[config.mk]
export PLATFORM = asap7
export DESIGN_NAME = linear_interp_weight_loader
export DESIGN_NICKNAME = d
export VERILOG_FILES = /design/src/rtl/linear_interp_weight_loader_pkg.sv /design/src/rtl/linear_interp_weight_regfile.sv /design/src/rtl/linear_interp_weight_loader.sv
export SDC_FILE = /design/constraint.sdc
export NUM_CORES = 1
export LEC_CHECK = 0
export ABC_AREA = 0
export BUFFER_PORTS_ARGS = -buffer_cell BUFx4_ASAP7_75t_R
export CORE_ASPECT_RATIO = 0.7
export CORE_UTILIZATION = 35
export CORNER = TC
export CTS_BUF_LIST = BUFx2_ASAP7_75t_R BUFx4_ASAP7_75t_R BUFx8_ASAP7_75t_R
export DETAILED_ROUTE_END_ITERATION = 10
export PLACE_DENSITY = 0.54
export SLEW_MARGIN = 20
export SYNTH_ARGS = -nofsm -noshare
export SYNTH_HDL_FRONTEND = slang
export SYNTH_SLANG_ARGS = --single-unit
[constraint.sdc]
# times in ps, capacitances in fF
create_clock -name clk -period 483 [get_ports clk]
set_clock_uncertainty 15 [all_clocks]
set_input_delay 24.15 -clock clk [delete_from_list [all_inputs] [get_ports clk]]
set_output_delay 24.15 -clock clk [all_outputs]
set_load 10 [all_outputs]
[src/rtl/linear_interp_weight_loader_pkg.sv]
// Shared constants for the interpolator weight loader: table geometry and FSM encoding.
package linear_interp_weight_loader_pkg;

  localparam int LIW_WEIGHT_WIDTH = 10;
  localparam int NUM_WEIGHTS      = 8;
  localparam int IDX_WIDTH        = 3;

  // Loader FSM encoding (kept as plain constants for legacy tool flows)
  localparam logic [1:0] ST_IDLE = 2'b00;
  localparam logic [1:0] ST_LOAD = 2'b01;
  localparam logic [1:0] ST_PEND = 2'b10;

  // Index of the final beat of a burst; accepting it closes the burst
  localparam logic [IDX_WIDTH-1:0] LAST_IDX = IDX_WIDTH'(NUM_WEIGHTS - 1);

endpackage

[src/rtl/linear_interp_weight_regfile.sv]
// Shadow/active weight storage: indexed writes into the shadow table and a
// single-edge parallel copy of the whole shadow table into the active table.
module linear_interp_weight_regfile
  import linear_interp_weight_loader_pkg::*;
#(
  parameter int WEIGHT_WIDTH = LIW_WEIGHT_WIDTH
) (
  input  logic                    clk,
  input  logic                    rst,
  input  logic                    i_wr_en,
  input  logic [IDX_WIDTH-1:0]    i_wr_idx,
  input  logic [WEIGHT_WIDTH-1:0] i_wr_data,
  input  logic                    i_commit_en,
  output logic [WEIGHT_WIDTH-1:0] o_active [NUM_WEIGHTS]
);

  logic [WEIGHT_WIDTH-1:0] shadow_q [NUM_WEIGHTS];
  logic [WEIGHT_WIDTH-1:0] shadow_d [NUM_WEIGHTS];
  logic [WEIGHT_WIDTH-1:0] active_q [NUM_WEIGHTS];
  logic [WEIGHT_WIDTH-1:0] active_d [NUM_WEIGHTS];

  // Next shadow contents: only the addressed entry changes on a write
  always_comb begin
    shadow_d = shadow_q;
    if (i_wr_en) begin
      shadow_d[i_wr_idx] = i_wr_data;
    end else begin
      shadow_d = shadow_q;
    end
  end

  // Next active contents: whole table swaps at once so readers never see a mix
  always_comb begin
    active_d = active_q;
    if (i_commit_en) begin
      active_d = shadow_q;
    end else begin
      active_d = active_q;
    end
  end

  // Storage flops; reset clears both tables immediately
  always_ff @(posedge clk or posedge rst) begin
    if (rst) begin
      for (int k = 0; k < NUM_WEIGHTS; k++) begin
        shadow_q[k] <= {WEIGHT_WIDTH{1'b0}};
        active_q[k] <= {WEIGHT_WIDTH{1'b0}};
      end
    end else begin
      shadow_q <= shadow_d;
      active_q <= active_d;
    end
  end

  assign o_active = active_q;

endmodule

[src/rtl/linear_interp_weight_loader.sv]
// Writer side of the 2D interpolator weight interface: streams 8 weights into a
// shadow table and publishes them atomically to the active outputs on commit.
module linear_interp_weight_loader
  import linear_interp_weight_loader_pkg::*;
#(
  parameter int WEIGHT_WIDTH = LIW_WEIGHT_WIDTH
) (
  input  logic                    clk,
  input  logic                    rst,
  input  logic                    i_start,
  input  logic                    i_abort,
  input  logic                    i_valid,
  output logic                    o_ready,
  input  logic [WEIGHT_WIDTH-1:0] i_data,
  input  logic                    i_commit,
  output logic                    o_busy,
  output logic                    o_done,
  output logic                    o_table_valid,
  output logic [WEIGHT_WIDTH-1:0] o_weight0,
  output logic [WEIGHT_WIDTH-1:0] o_weight1,
  output logic [WEIGHT_WIDTH-1:0] o_weight2,
  output logic [WEIGHT_WIDTH-1:0] o_weight3,
  output logic [WEIGHT_WIDTH-1:0] o_weight4,
  output logic [WEIGHT_WIDTH-1:0] o_weight5,
  output logic [WEIGHT_WIDTH-1:0] o_weight6,
  output logic [WEIGHT_WIDTH-1:0] o_weight7
);

  logic [1:0]              state_q, state_d;
  logic [IDX_WIDTH-1:0]    idx_q, idx_d;
  logic                    done_q, done_d;
  logic                    table_valid_q, table_valid_d;
  logic                    wr_en_s;
  logic                    commit_en_s;
  logic [WEIGHT_WIDTH-1:0] active_s [NUM_WEIGHTS];

  // FSM next-state and handshake; abort has priority over beats and commits
  always_comb begin
    state_d       = state_q;
    idx_d         = idx_q;
    done_d        = 1'b0;
    table_valid_d = table_valid_q;
    wr_en_s       = 1'b0;
    commit_en_s   = 1'b0;
    case (state_q)
      ST_IDLE: begin
        if (i_start) begin
          state_d = ST_LOAD;
          idx_d   = {IDX_WIDTH{1'b0}};
        end else begin
          state_d = ST_IDLE;
        end
      end
      ST_LOAD: begin
        if (i_abort) begin
          state_d = ST_IDLE;
          idx_d   = {IDX_WIDTH{1'b0}};
        end else if (i_valid) begin
          wr_en_s = 1'b1;
          idx_d   = idx_q + IDX_WIDTH'(1);
          if (idx_q == LAST_IDX) begin
            state_d = ST_PEND;
          end else begin
            state_d = ST_LOAD;
          end
        end else begin
          state_d = ST_LOAD;
        end
      end
      ST_PEND: begin
        if (i_abort) begin
          state_d = ST_IDLE;
          idx_d   = {IDX_WIDTH{1'b0}};
        end else if (i_commit) begin
          commit_en_s   = 1'b1;
          done_d        = 1'b1;
          table_valid_d = 1'b1;
          state_d       = ST_IDLE;
        end else begin
          state_d = ST_PEND;
        end
      end
      default: begin
        state_d = ST_IDLE;
        idx_d   = {IDX_WIDTH{1'b0}};
      end
    endcase
  end

  // Control state flops
  always_ff @(posedge clk or posedge rst) begin
    if (rst) begin
      state_q       <= ST_IDLE;
      idx_q         <= {IDX_WIDTH{1'b0}};
      done_q        <= 1'b0;
      table_valid_q <= 1'b0;
    end else begin
      state_q       <= state_d;
      idx_q         <= idx_d;
      done_q        <= done_d;
      table_valid_q <= table_valid_d;
    end
  end

  linear_interp_weight_regfile #(
    .WEIGHT_WIDTH (WEIGHT_WIDTH)
  ) u_regfile (
    .clk         (clk),
    .rst         (rst),
    .i_wr_en     (wr_en_s),
    .i_wr_idx    (idx_q),
    .i_wr_data   (i_data),
    .i_commit_en (commit_en_s),
    .o_active    (active_s)
  );

  assign o_ready       = (state_q == ST_LOAD);
  assign o_busy        = (state_q != ST_IDLE);
  assign o_done        = done_q;
  assign o_table_valid = table_valid_q;
  assign o_weight0     = active_s[0];
  assign o_weight1     = active_s[1];
  assign o_weight2     = active_s[2];
  assign o_weight3     = active_s[3];
  assign o_weight4     = active_s[4];
  assign o_weight5     = active_s[5];
  assign o_weight6     = active_s[6];
  assign o_weight7     = active_s[7];

endmodule

# Yosys cells after proc, flatten, opt, wreduce, memory -nomap -nowiden
# Index checks and enable logic that the tools add are counted.
[word_totals]
ff_bits = 167
inputBits = 16
output_inout_bits = 84
wordCells = 57
[op_classes]
n_addsub = 1
n_lt_le_gt_ge = 2
n_eq_ne = 6
mux = 21
bitwise_logic = 2
reduce_logical = 5
[op_table]
columns = ["operator", "count"]
rows = [
  ["$bwmux 80", 1],
  ["$demux 10 s3", 1],
  ["$mux 3", 4],
  ["$mux 10", 1],
  ["$mux 2", 5],
  ["$pmux 3 s3", 1],
  ["$mux 1", 7],
  ["$pmux 2 s3", 1],
  ["$reduce_and 3->1", 2],
  ["$ge 4x4->1 const B", 1],
  ["$lt 4x1->1 const B", 1],
  ["$ne 2x2->1 const B", 2],
  ["$not 3->4", 1],
  ["$add 3x1->3 const B", 1],
  ["$eq 3x3->1 const B", 1],
  ["$ne 3x3->1 const B", 1],
  ["$eq 2x1->1 const B", 1],
  ["$eq 2x2->1 const B", 1],
  ["$logic_not 2->1", 1],
  ["$reduce_bool 2->1", 1],
  ["$logic_and 1x1->1", 1],
  ["$not 1->1", 1],
]

# Longest topological paths before layout
# Gate-level depths: netlist (run 1).
[depth]
depth_word = 6
depth_mapped = 9
depth_no_buf = 6

# Modules after synthesis
# From an unflattened synthesis (run 1), not the netlist that was laid out.
[hier_totals]
cells_unflattened = 751
hier_area_um2 = 110.633
[by_module_without_submodules]
columns = ["mod", "n_inst", "cells_each", "area_each_um2", "seq_area_each_um2"]
rows = [
  ["linear_interp_weight_regfile", 1, 709, 105.005, 60.653],
  ["linear_interp_weight_loader", 1, 42, 5.628, 2.654],
]

# Worst setup path after synthesis (run 1)
# No wires, ideal clock.
[synth_path]
path_type = "reg-to-reg"
startpoint = "register state_q[1]"
endpoint = "register u_regfile.active_q (netlist bit u_regfile.o_active[0])"
setup_time_ps = 20.0
t_arrival_ps = 229.9
required_time_ps = 448.0
setup_slack_ps = 218.0
stages_incl_launch_ff = 8
n_path_buf = 2
synth_period_minus_slack_ps = 265.0
path_cell_list = "DFFASRHQNx1 INVx2 AND3x2 NAND2x2 INVx4 BUFx12f BUFx6f OA21x2"
[synth_via]
elab_chain_cells = 2
[synth_lines]
columns = ["item", "line_no", "text"]
rows = [
  ["start, declared", "linear_interp_weight_loader.sv:29", "logic [1:0] state_q, state_d;"],
  ["start signal, assigned", "linear_interp_weight_loader.sv:98", "state_q <= state_d;"],
  ["$eq 2x2->1", "linear_interp_weight_loader.sv:45", "case (state_q)"],
  ["$mux 1", "linear_interp_weight_loader.sv:45", ""],
  ["end signal, assigned by index", "linear_interp_weight_regfile.sv:47", "active_q[k] <= {WEIGHT_WIDTH{1'b0}};"],
  ["end signal, assigned", "linear_interp_weight_regfile.sv:51", "active_q <= active_d;"],
  ["end, declared", "linear_interp_weight_regfile.sv:19", "logic [WEIGHT_WIDTH-1:0] active_q [NUM_WEIGHTS];"],
]
# Every way passes these cells.
# A chain may end at the register's enable or synchronous reset.

# Worst setup path after layout (run 1)
[layout_path]
startpoint = "register state_q[1]"
endpoint = "register u_regfile.active_q (netlist bit u_regfile.o_active[25])"
# Same word-level chain as after synthesis.

==> results of run 1 <==
## area by class of cell
class                   instances  area [µm²]  share of cell area (%)
clock buffers                  22        3.37                    2.51
tie cells                     167        7.30                    5.44
flip-flops and latches        167        63.3                    47.2
well taps                     108        3.15                    2.35
clock inverters                10       0.889                   0.662
repair buffers                150        14.9                    11.1
inverters                     153        6.85                    5.10
multi-input cells             360        34.5                    25.7
## cell usage after synthesis (all sizes together)
library cell / count
DFFASRHQN: 167
OA21: 162
INV: 153
NAND2: 95
OR3: 54
BUF: 38
AO21: 13
OAI21: 10
NOR2: 6
AND3: 4
OR2: 4
AND2: 3
OR5: 3
OR4: 2
AND5: 1
AO221: 1
AO32: 1
OA211: 1
TIEHI: 1
## registers in the layout (all words and copies together) (netlist names)
signal / count
u_regfile.o_active: 80
u_regfile.shadow_q: 80
idx_q: 3
state_q: 2
o_done: 1
o_table_valid: 1
## per-layer routing
layer	global-route usage, %	share of wire [%]	up-vias
M1	-	-	2670
M2	19.5	46	4105
M3	11.7	42	341
M4	2.64	8.8	62
M5	1.86	2.6	0
M6	0	0	0
M7	0	0	-
## metrics by stage
stage / cell area (µm²) / hold slack (ps) / worst slack, ps
CTS: 133 / 0.0824 / 119
finish: 134 / 3.59 / 78.5
global route: 134 / 0.0433 / 83.2
detailed placement: 126 / 41.4 / 123
floorplan: 116 / 18.5 / 218
global placement: 126 / 40.8 / 126
## placed cells by master (no fill, tap or decap), drive strengths merged
cell type	count
AO21	13
AO221	1
OR5	3
AND2	3
OR2	4
BUF	172
OR3	54
NOR2	6
AO32	1
OAI21	10
OA211	1
DFFASRHQN	167
TIEHI	167
AND5	1
OR4	2
OA21	162
NAND2	95
INV	163
AND3	4
## cells by family (layout without fill, tap and decap cells)
| group | after synthesis | count (layout) | synth area share [%] |
|---|---|---|---|
| other | 1 | 167 | 0.0402 |
| and+or+nand+nor | 172 | 172 | 14.0 |
| buffers and inverters | 191 | 335 | 9.99 |
| DFF | 167 | 167 | 58.2 |
| AOI/OAI and AO/OA | 188 | 188 | 17.7 |
## how the worst min path moves through the flow
stage	from	end	slack, ps	cells past startpoint
detailed placement	o_table_valid	o_table_valid	41	1
finish	i_data[6]	u_regfile.shadow_q[46]	4	4
CTS	i_data[3]	u_regfile.shadow_q[3]	0.08	4
floorplan	i_commit	o_table_valid	19	2
global route	i_data[6]	u_regfile.shadow_q[46]	0.04	4
global placement	o_table_valid	o_table_valid	41	1
## power by group through the flow
| stage | Sequential (mW) | Clock, mW | Combinational (mW) |
|---|---|---|---|
| detailed placement | 0.373 | 0 | 0.157 |
| global placement | 0.373 | 0 | 0.156 |
| CTS | 0.366 | 0.298 | 0.162 |
| floorplan | 0.367 | 0 | 0.129 |
| finish | 0.365 | 0.294 | 0.164 |
| global route | 0.367 | 0.310 | 0.173 |
## worst register-to-register path: cells and delay by family, from the launching register on
| family | cells | stage delay (ps) |
|---|---|---|
| AOI/OAI and AO/OA | 1 | 41 |
| buffers and inverters | 3 | 193 |
| DFF | 1 | 82 |
| and+or+nand+nor | 2 | 55 |
## what timing repair did
item,4_1_cts,5_1_grt
hold endpoints to repair,227,31
hold buffers,33,8
endpoints found under the setup margin,0,0
==> results.yml, run 1 <==
final_layout:
  fin_nets: 1032
  n_fill_cell: 1630
  post-route-util_pct: 43.8
  layoutNonFillerInstCount: 1137
  antenna_cells: 0
  drive_above_1_share_pct: 34.9
  area_growth_pct: 23.5
critical_path:
  slowest_stage: "DFFASRHQNx1"
  critPathKind: "reg -> reg"
  crit_buf_inv: 3
  critPathMaxStageDelay_ps: 82
  endpoint_kind: "flip-flop"
  critPathRequiredTime_ps: 529
  crit_fanout: 76
  r2r_slack_ps: 79
  reg2regPathDepth: 6
  startpoint_type: "flip-flop"
  arrival_ps: 451
  path_delay_family: "buffers and inverters"
  crit_start: "state_q[1]"
  cp_cell_sequence: "INVx2 > AND3x2 > NAND2x2 > INVx5 > BUFx6f > OA21x2"
  crit_cells: 6
  timing.rr.start: "state_q[1]"
  endpoint: "u_regfile.o_active[25]"
  timing.rr.end: "u_regfile.o_active[25]"
power_and_ir_drop:
  p_sw_mw: 0.276
  internal-power_mw: 0.547
  power.share.clock_pct: 35.7
  leakage_nw: 106
  seqPwrFrac_pct: 44.3
  ir_worst_vdd_mv: 2.43
  power.density_nw_per_um2: 6130
  swShare_pct: 33.5
  power.share.combinational_pct: 20.0
  power_mw: 0.823
yosys:
  yosysUniqueCellTypes: 26
  ys_seq_area_share_pct: 58.2
  synth_top_cell_by_area: "DFFASRHQNx1"
  syn_avg_cell_area_um2: 0.151
  ys_warn_count: 1
  synthCells: 719
  synth-seq-cells: 167
  synth_area_um2: 109
  yosysTopAreaCellShare_pct: 58.2
  yosys-top-cells-area: "DFFASRHQNx1 58%, OA21x2 15%, NAND2x1 7.6%"
floorplanning:
  die_area_um2: 386
  placementRows: 54
  die_w_um: 23.1
  die_h_um: 16.7
  core_um2: 306
  ios: 100
  start_util_pct: 35.5
sta:
  period_share_pct: 83.7
  rsz0062_at_grt: "no"
  max_slew_margin_pct: 24.7
  setup-tns-final_ps: 0
  setup_violations: 0
  fin_crit_ps: 404
  fmax_mhz: 2470
  tightest_slew_ps: 241
  drv_slew: 0
  hold_violations: 0
run:
  maxCapViolations: 0
clock_tree:
  root_buffer: "BUFx4"
  ctsResizeCount: 0
  clock_latency_ps: 80
  postCtsSetupRepairBufs: 0
  htree_num_levels: 4
  cts.clk_slew.worst_paths_ps: 19
  clock-sinks: 167
  cts_tree: "built"
  clock_path_buffers: 2
  cts_made_buffers: 17
hold_path:
  hold_class: "in -> reg"
route:
  wl_m2_um: 1060
  drc: 0
  first_pass_iters: 4
  dr_wl_m4_um: 200
  vias_per_cell: 6.31
  wirelength_um: 2280
  vias: 7178
  wl_per_cell_um: 2.01
  drt-initial-drc-count: 139
  drtAntennaViolNets: 0
  m3_length_um: 959
place:
  dp_cells: 1062
  routabilityCongestion: 0.531
  dpl.hpwl_um: 1460
  io_buffers: 99
global_routing:
  grt_pass1_vias: 6181
  grt_overflow: 0
  grt_max_degree: 168
  grt_usage_pct: 7.18
  grt_pass1_wl_um: 3460
run_status:
  status: "finished clean"
No activity file was read; power rests on OpenSTA's default activity.
==> run 2, diff against run 1 <==
Settings changed: ABC_AREA 0 to 1.
Clock period 483 ps to 350 ps, I/O delays scaled along.
==> results.yml, run 2 <==
final_layout:
  antenna_cells: 0
  drive_above_1_share_pct: 24.6
  n_fill_cell: 1759
  area_growth_pct: 20.5
  post-route-util_pct: 42.8
  final_cell_mix: "167 x DFFASRHQNx1, 167 x TIEHIx1, 138 x INVx1"
  stdcell_area_um2: 147
  multi_input_area_um2: 46.6
  regArea_um2: 63.3
  fin_nets: 1118
yosys:
  ys_warn_count: 1
  synth.most_common_cell: "DFFASRHQNx1"
  synth_top_cell_by_area: "DFFASRHQNx1"
  synth-seq-cells: 167
  synth_area_um2: 122
  yosys-top-cells-area: "DFFASRHQNx1 52%, NAND2x1 8.4%, OAI21x1 6.1%"
  synth_top_cells_by_count: "167 x DFFASRHQNx1, 139 x INVx1, 117 x NAND2x1"
  ys_seq_area_share_pct: 52.0
  yosysUniqueCellTypes: 27
  yosysTopAreaCellShare_pct: 52.0
  async_flop_share_pct: 100
  synth_top_flop_cell: "DFFASRHQNx1"
  synthCells: 821
  syn_avg_cell_area_um2: 0.148
route:
  wl_per_cell_um: 2.04
  vias: 7777
  first_pass_iters: 3
  drc: 0
  drt-initial-drc-count: 183
  wirelength_um: 2510
  drtAntennaViolNets: 0
  vias_per_cell: 6.33
clock_tree:
  clock-sinks: 167
  clock_path_buffers: 2
  cts_made_buffers: 17
  postCtsSetupRepairBufs: 0
  ctsResizeCount: 0
  clock_latency_ps: 65
  cts.clk_slew.worst_paths_ps: 19
  cts_tree: "built"
  root_buffer: "BUFx8"
  htree_num_levels: 4
global_routing:
  grt_pass1_vias: 6923
  grt_max_degree: 73
  grt_pass1_wl_um: 3900
  grt_overflow: 0
  grt_usage_pct: 7.40
critical_path:
  crit_fanout: 72
  endpoint_kind: "flip-flop"
  arrival_ps: 340
  timing.rr.start: "state_q[1]"
  startpoint_type: "flip-flop"
  r2r_slack_ps: 37
  critPathRequiredTime_ps: 377
  reg2regPathDepth: 6
  timing.rr.end: "u_regfile.o_active[73]"
  critPathKind: "reg -> reg"
floorplanning:
  core_um2: 342
  die_area_um2: 427
  die_w_um: 24.3
  start_util_pct: 35.5
  ios: 100
  die_h_um: 17.6
  placementRows: 57
power_and_ir_drop:
  power.density_nw_per_um2: 8270
  power_mw: 1.21
  leakage_nw: 122
  ir_worst_vdd_mv: 3.17
sta:
  rsz0062_at_grt: "no"
  hold_violations: 2
  period_share_pct: 89.6
  hold_slack_ps: -0.674
  fin_crit_ps: 313
  fmax_mhz: 3190
  tightest_slew_ps: 154
  setup_violations: 0
  setup-tns-final_ps: 0
  drv_slew: 0
  max_slew_margin_pct: 52.0
run_status:
  violations: "hold timing"
  status: "complete, but fails checks"
place:
  io_buffers: 99
  routabilityCongestion: 0.547
  dpl.hpwl_um: 1740
  place_area_um2: 140
hold_path:
  hold_class: "in -> async"
run:
  maxCapViolations: 0
## run 2: changes by cell type after synthesis, moves of 10 or more
cell,delta
OAI21x1,+54
NAND3x1,+25
AOI21x1,+22
BUFx2,+17
AND3x1,+21
NAND2x2,+13
OR3x1,-32
OA21x2,-101
NAND2x1,+23
INVx1,-10
NOR2x1,+64
## run 2: what timing repair did
action,4_1_cts,5_1_grt
setup endpoints to repair,0,0
hold buffers,33,0
endpoints found under the hold margin,106,0
## run 2: worst max path at each step
stage                    start                     end  depth (start not counted)  slack, ps
global placement    state_q[1]  u_regfile.o_active[50]                          6         61
floorplan           state_q[0]  u_regfile.o_active[40]                          8         90
detailed placement  state_q[0]  u_regfile.shadow_q[25]                          7         62
global route        state_q[1]  u_regfile.o_active[73]                          6         31
CTS                 state_q[1]  u_regfile.o_active[14]                          6         61
finish              state_q[1]  u_regfile.o_active[73]                          6         37
## run 2: cell families after synthesis
family / share of synthesized area [%]
simple gates: 23.3
buf+inv: 9.62
compound gates: 14.9
flops: 52.0
xor+xnor: 0.132
other cells: 0.0359
## run 2: through the flow
step	cells	setup slack [ps]
finish	1229	36.5
global placement	1164	61.3
floorplan	987	89.5
CTS	1229	61.2
global route	1229	30.8
detailed placement	1164	61.5
## run 2: power by group
part	total [mW]	internal, mW	switching (mW)	leakage (nW)
combinational	0.240	0.0866	0.154	87.2
clock	0.427	0.203	0.224	5.97
sequential	0.545	0.505	0.0403	28.9
## run 2: layer usage
layer,vias to the layer above,wire (µm),track usage (%)
M2,4429,1210,20.5
M1,2911,-,-
M4,70,181,2.26
M7,-,0,0
M3,367,1060,12.2
M5,0,60,1.80
M6,0,0,0
## run 2: area by class of cell
type,count,share of cell area [%]
timing repair buffer,153,10.2
multi-input combinational,451,31.8
sequential,167,43.2
tie,167,4.98
tap,114,2.27
clock inverter,13,0.816
clock buffer,19,2.27
inverter,145,4.50
## run 2: critical path: stages (launching register included)
cell	delay, ps
DFFASRHQNx1	74
BUFx3	36
NOR2x2	19
NAND3x2	22
BUFx10	39
NAND2x1	25
OAI21x1	12
==> run 3, diff against run 2 <==
Settings changed: ABC_AREA 1 to 0.
==> results.yml, run 3 (synthesized netlist as in run 1, its figures left out) <==
place:
  dp_cells: 1074
  routabilityCongestion: 0.534
  place_area_um2: 127
  io_buffers: 99
  dpl.hpwl_um: 1530
  post-place-ws_ps: 38.2
clock_tree:
  cts_made_buffers: 17
  clock_path_buffers: 2
  postCtsSetupRepairBufs: 0
  root_buffer: "BUFx4"
  clock-sinks: 167
  ctsResizeCount: 0
  holdBufCountCts: 42
  htree_num_levels: 4
  clock_latency_ps: 83
  cts.clk_slew.worst_paths_ps: 19
  cts_tree: "built"
route:
  vias_per_cell: 6.46
  drc: 0
  drtAntennaViolNets: 0
  dr_wl_m4_um: 219
  m3_length_um: 1040
  wirelength_um: 2390
  wl_per_cell_um: 2.07
  drt-initial-drc-count: 233
  wl_m2_um: 1080
  vias: 7465
  first_pass_iters: 3
  top_layer: "M5"
sta:
  drv_slew: 0
  fin_crit_ps: 321
  fmax_mhz: 3110
  tightest_slew_ps: 97.3
  max_slew_margin_pct: 69.6
  setup_violations: 0
  setup_ws_ps: 28.9
  rsz0062_at_grt: "no"
  setup-tns-final_ps: 0
  period_share_pct: 91.7
  hold_violations: 0
run_status:
  status: "finished clean"
global_routing:
  grt_pass1_wl_um: 3660
  grt_overflow: 0
  grt_pass1_vias: 6614
  grt_usage_pct: 7.68
  grt_max_degree: 57
critical_path:
  endpoint_kind: "flip-flop"
  slowest_stage: "DFFASRHQNx1"
  critPathKind: "reg -> reg"
  critPathMaxStageDelay_ps: 82
  arrival_ps: 369
  startpoint_type: "flip-flop"
  r2r_slack_ps: 29
  crit_fanout: 31
  cp_cell_sequence: "INVx2 > AND3x2 > NAND2x2 > INVx5 > BUFx6f > OA21x2"
  critPathRequiredTime_ps: 398
hold_path:
  hold_class: "in -> reg"
floorplanning:
  die_h_um: 16.7
  start_util_pct: 35.5
  ios: 100
  placementRows: 54
  core_um2: 306
  die_w_um: 23.1
  die_area_um2: 386
power_and_ir_drop:
  power.density_nw_per_um2: 8450
  leakage_nw: 109
  ir_worst_vdd_mv: 2.66
final_layout:
  layoutNonFillerInstCount: 1155
  fin_nets: 1050
  stdcell_area_um2: 136
  area_growth_pct: 25.2
  drive_above_1_share_pct: 36.0
  post-route-util_pct: 44.4
  final_cell_mix: "167 x DFFASRHQNx1, 167 x TIEHIx1, 162 x OA21x2"
  antenna_cells: 0
run:
  maxCapViolations: 0
[run 3: critical path, delay by kind of cell (launching register included)]
| family | cells | cell delay [ps] |
|---|---|---|
| buffers and inverters | 3 | 102 |
| AOI/OAI and AO/OA | 1 | 31 |
| DFF | 1 | 82 |
| and+or+nand+nor | 2 | 54 |
[run 3: final timing paths]
kind,from,endpoint,cells past startpoint
worst max-delay path,state_q[1],u_regfile.o_active[34],6
worst min-delay path,i_data[0],u_regfile.shadow_q[60],4
worst max register to register,state_q[1],u_regfile.o_active[34],6
worst min register to register,o_table_valid,o_table_valid,1
max in group asynchronous,rst,u_regfile.o_active[31],7
min in group asynchronous,rst,u_regfile.shadow_q[40],6
[run 3: power breakdown]
group | internal (mW) | switching, mW | total [mW] | leakage [nW]
registers | 0.459 | 0.0428 | 0.502 | 26.4
clock network | 0.190 | 0.225 | 0.415 | 5.67
logic | 0.104 | 0.128 | 0.232 | 76.7
total | 0.754 | 0.396 | 1.15 | 109
[run 3: final cells by class]
cell class,instances,area [µm²]
fill,1607,170
sequential,167,63.3
multi-input combinational,360,34.5
timing repair buffer,168,16.4
tie,167,7.30
inverter,153,6.85
clock buffer,19,3.15
tap,108,3.15
clock inverter,13,1.40
[run 3: metrics by stage]
step | power [mW] | hold WS, ps
after detailed placement | 0.734 | 37.9
after floorplan | 0.684 | 11.9
after CTS | 1.15 | 0.659
after global placement | 0.733 | 38.0
final | 1.15 | 3.90
after global routing | 1.19 | 0.0521
[run 3: routing by layer]
metal	global-route usage, %	vias up
M6	0	0
M5	1.82	0
M4	2.44	67
M3	13.3	415
M2	20.5	4277
M7	0	-
M1	-	2706
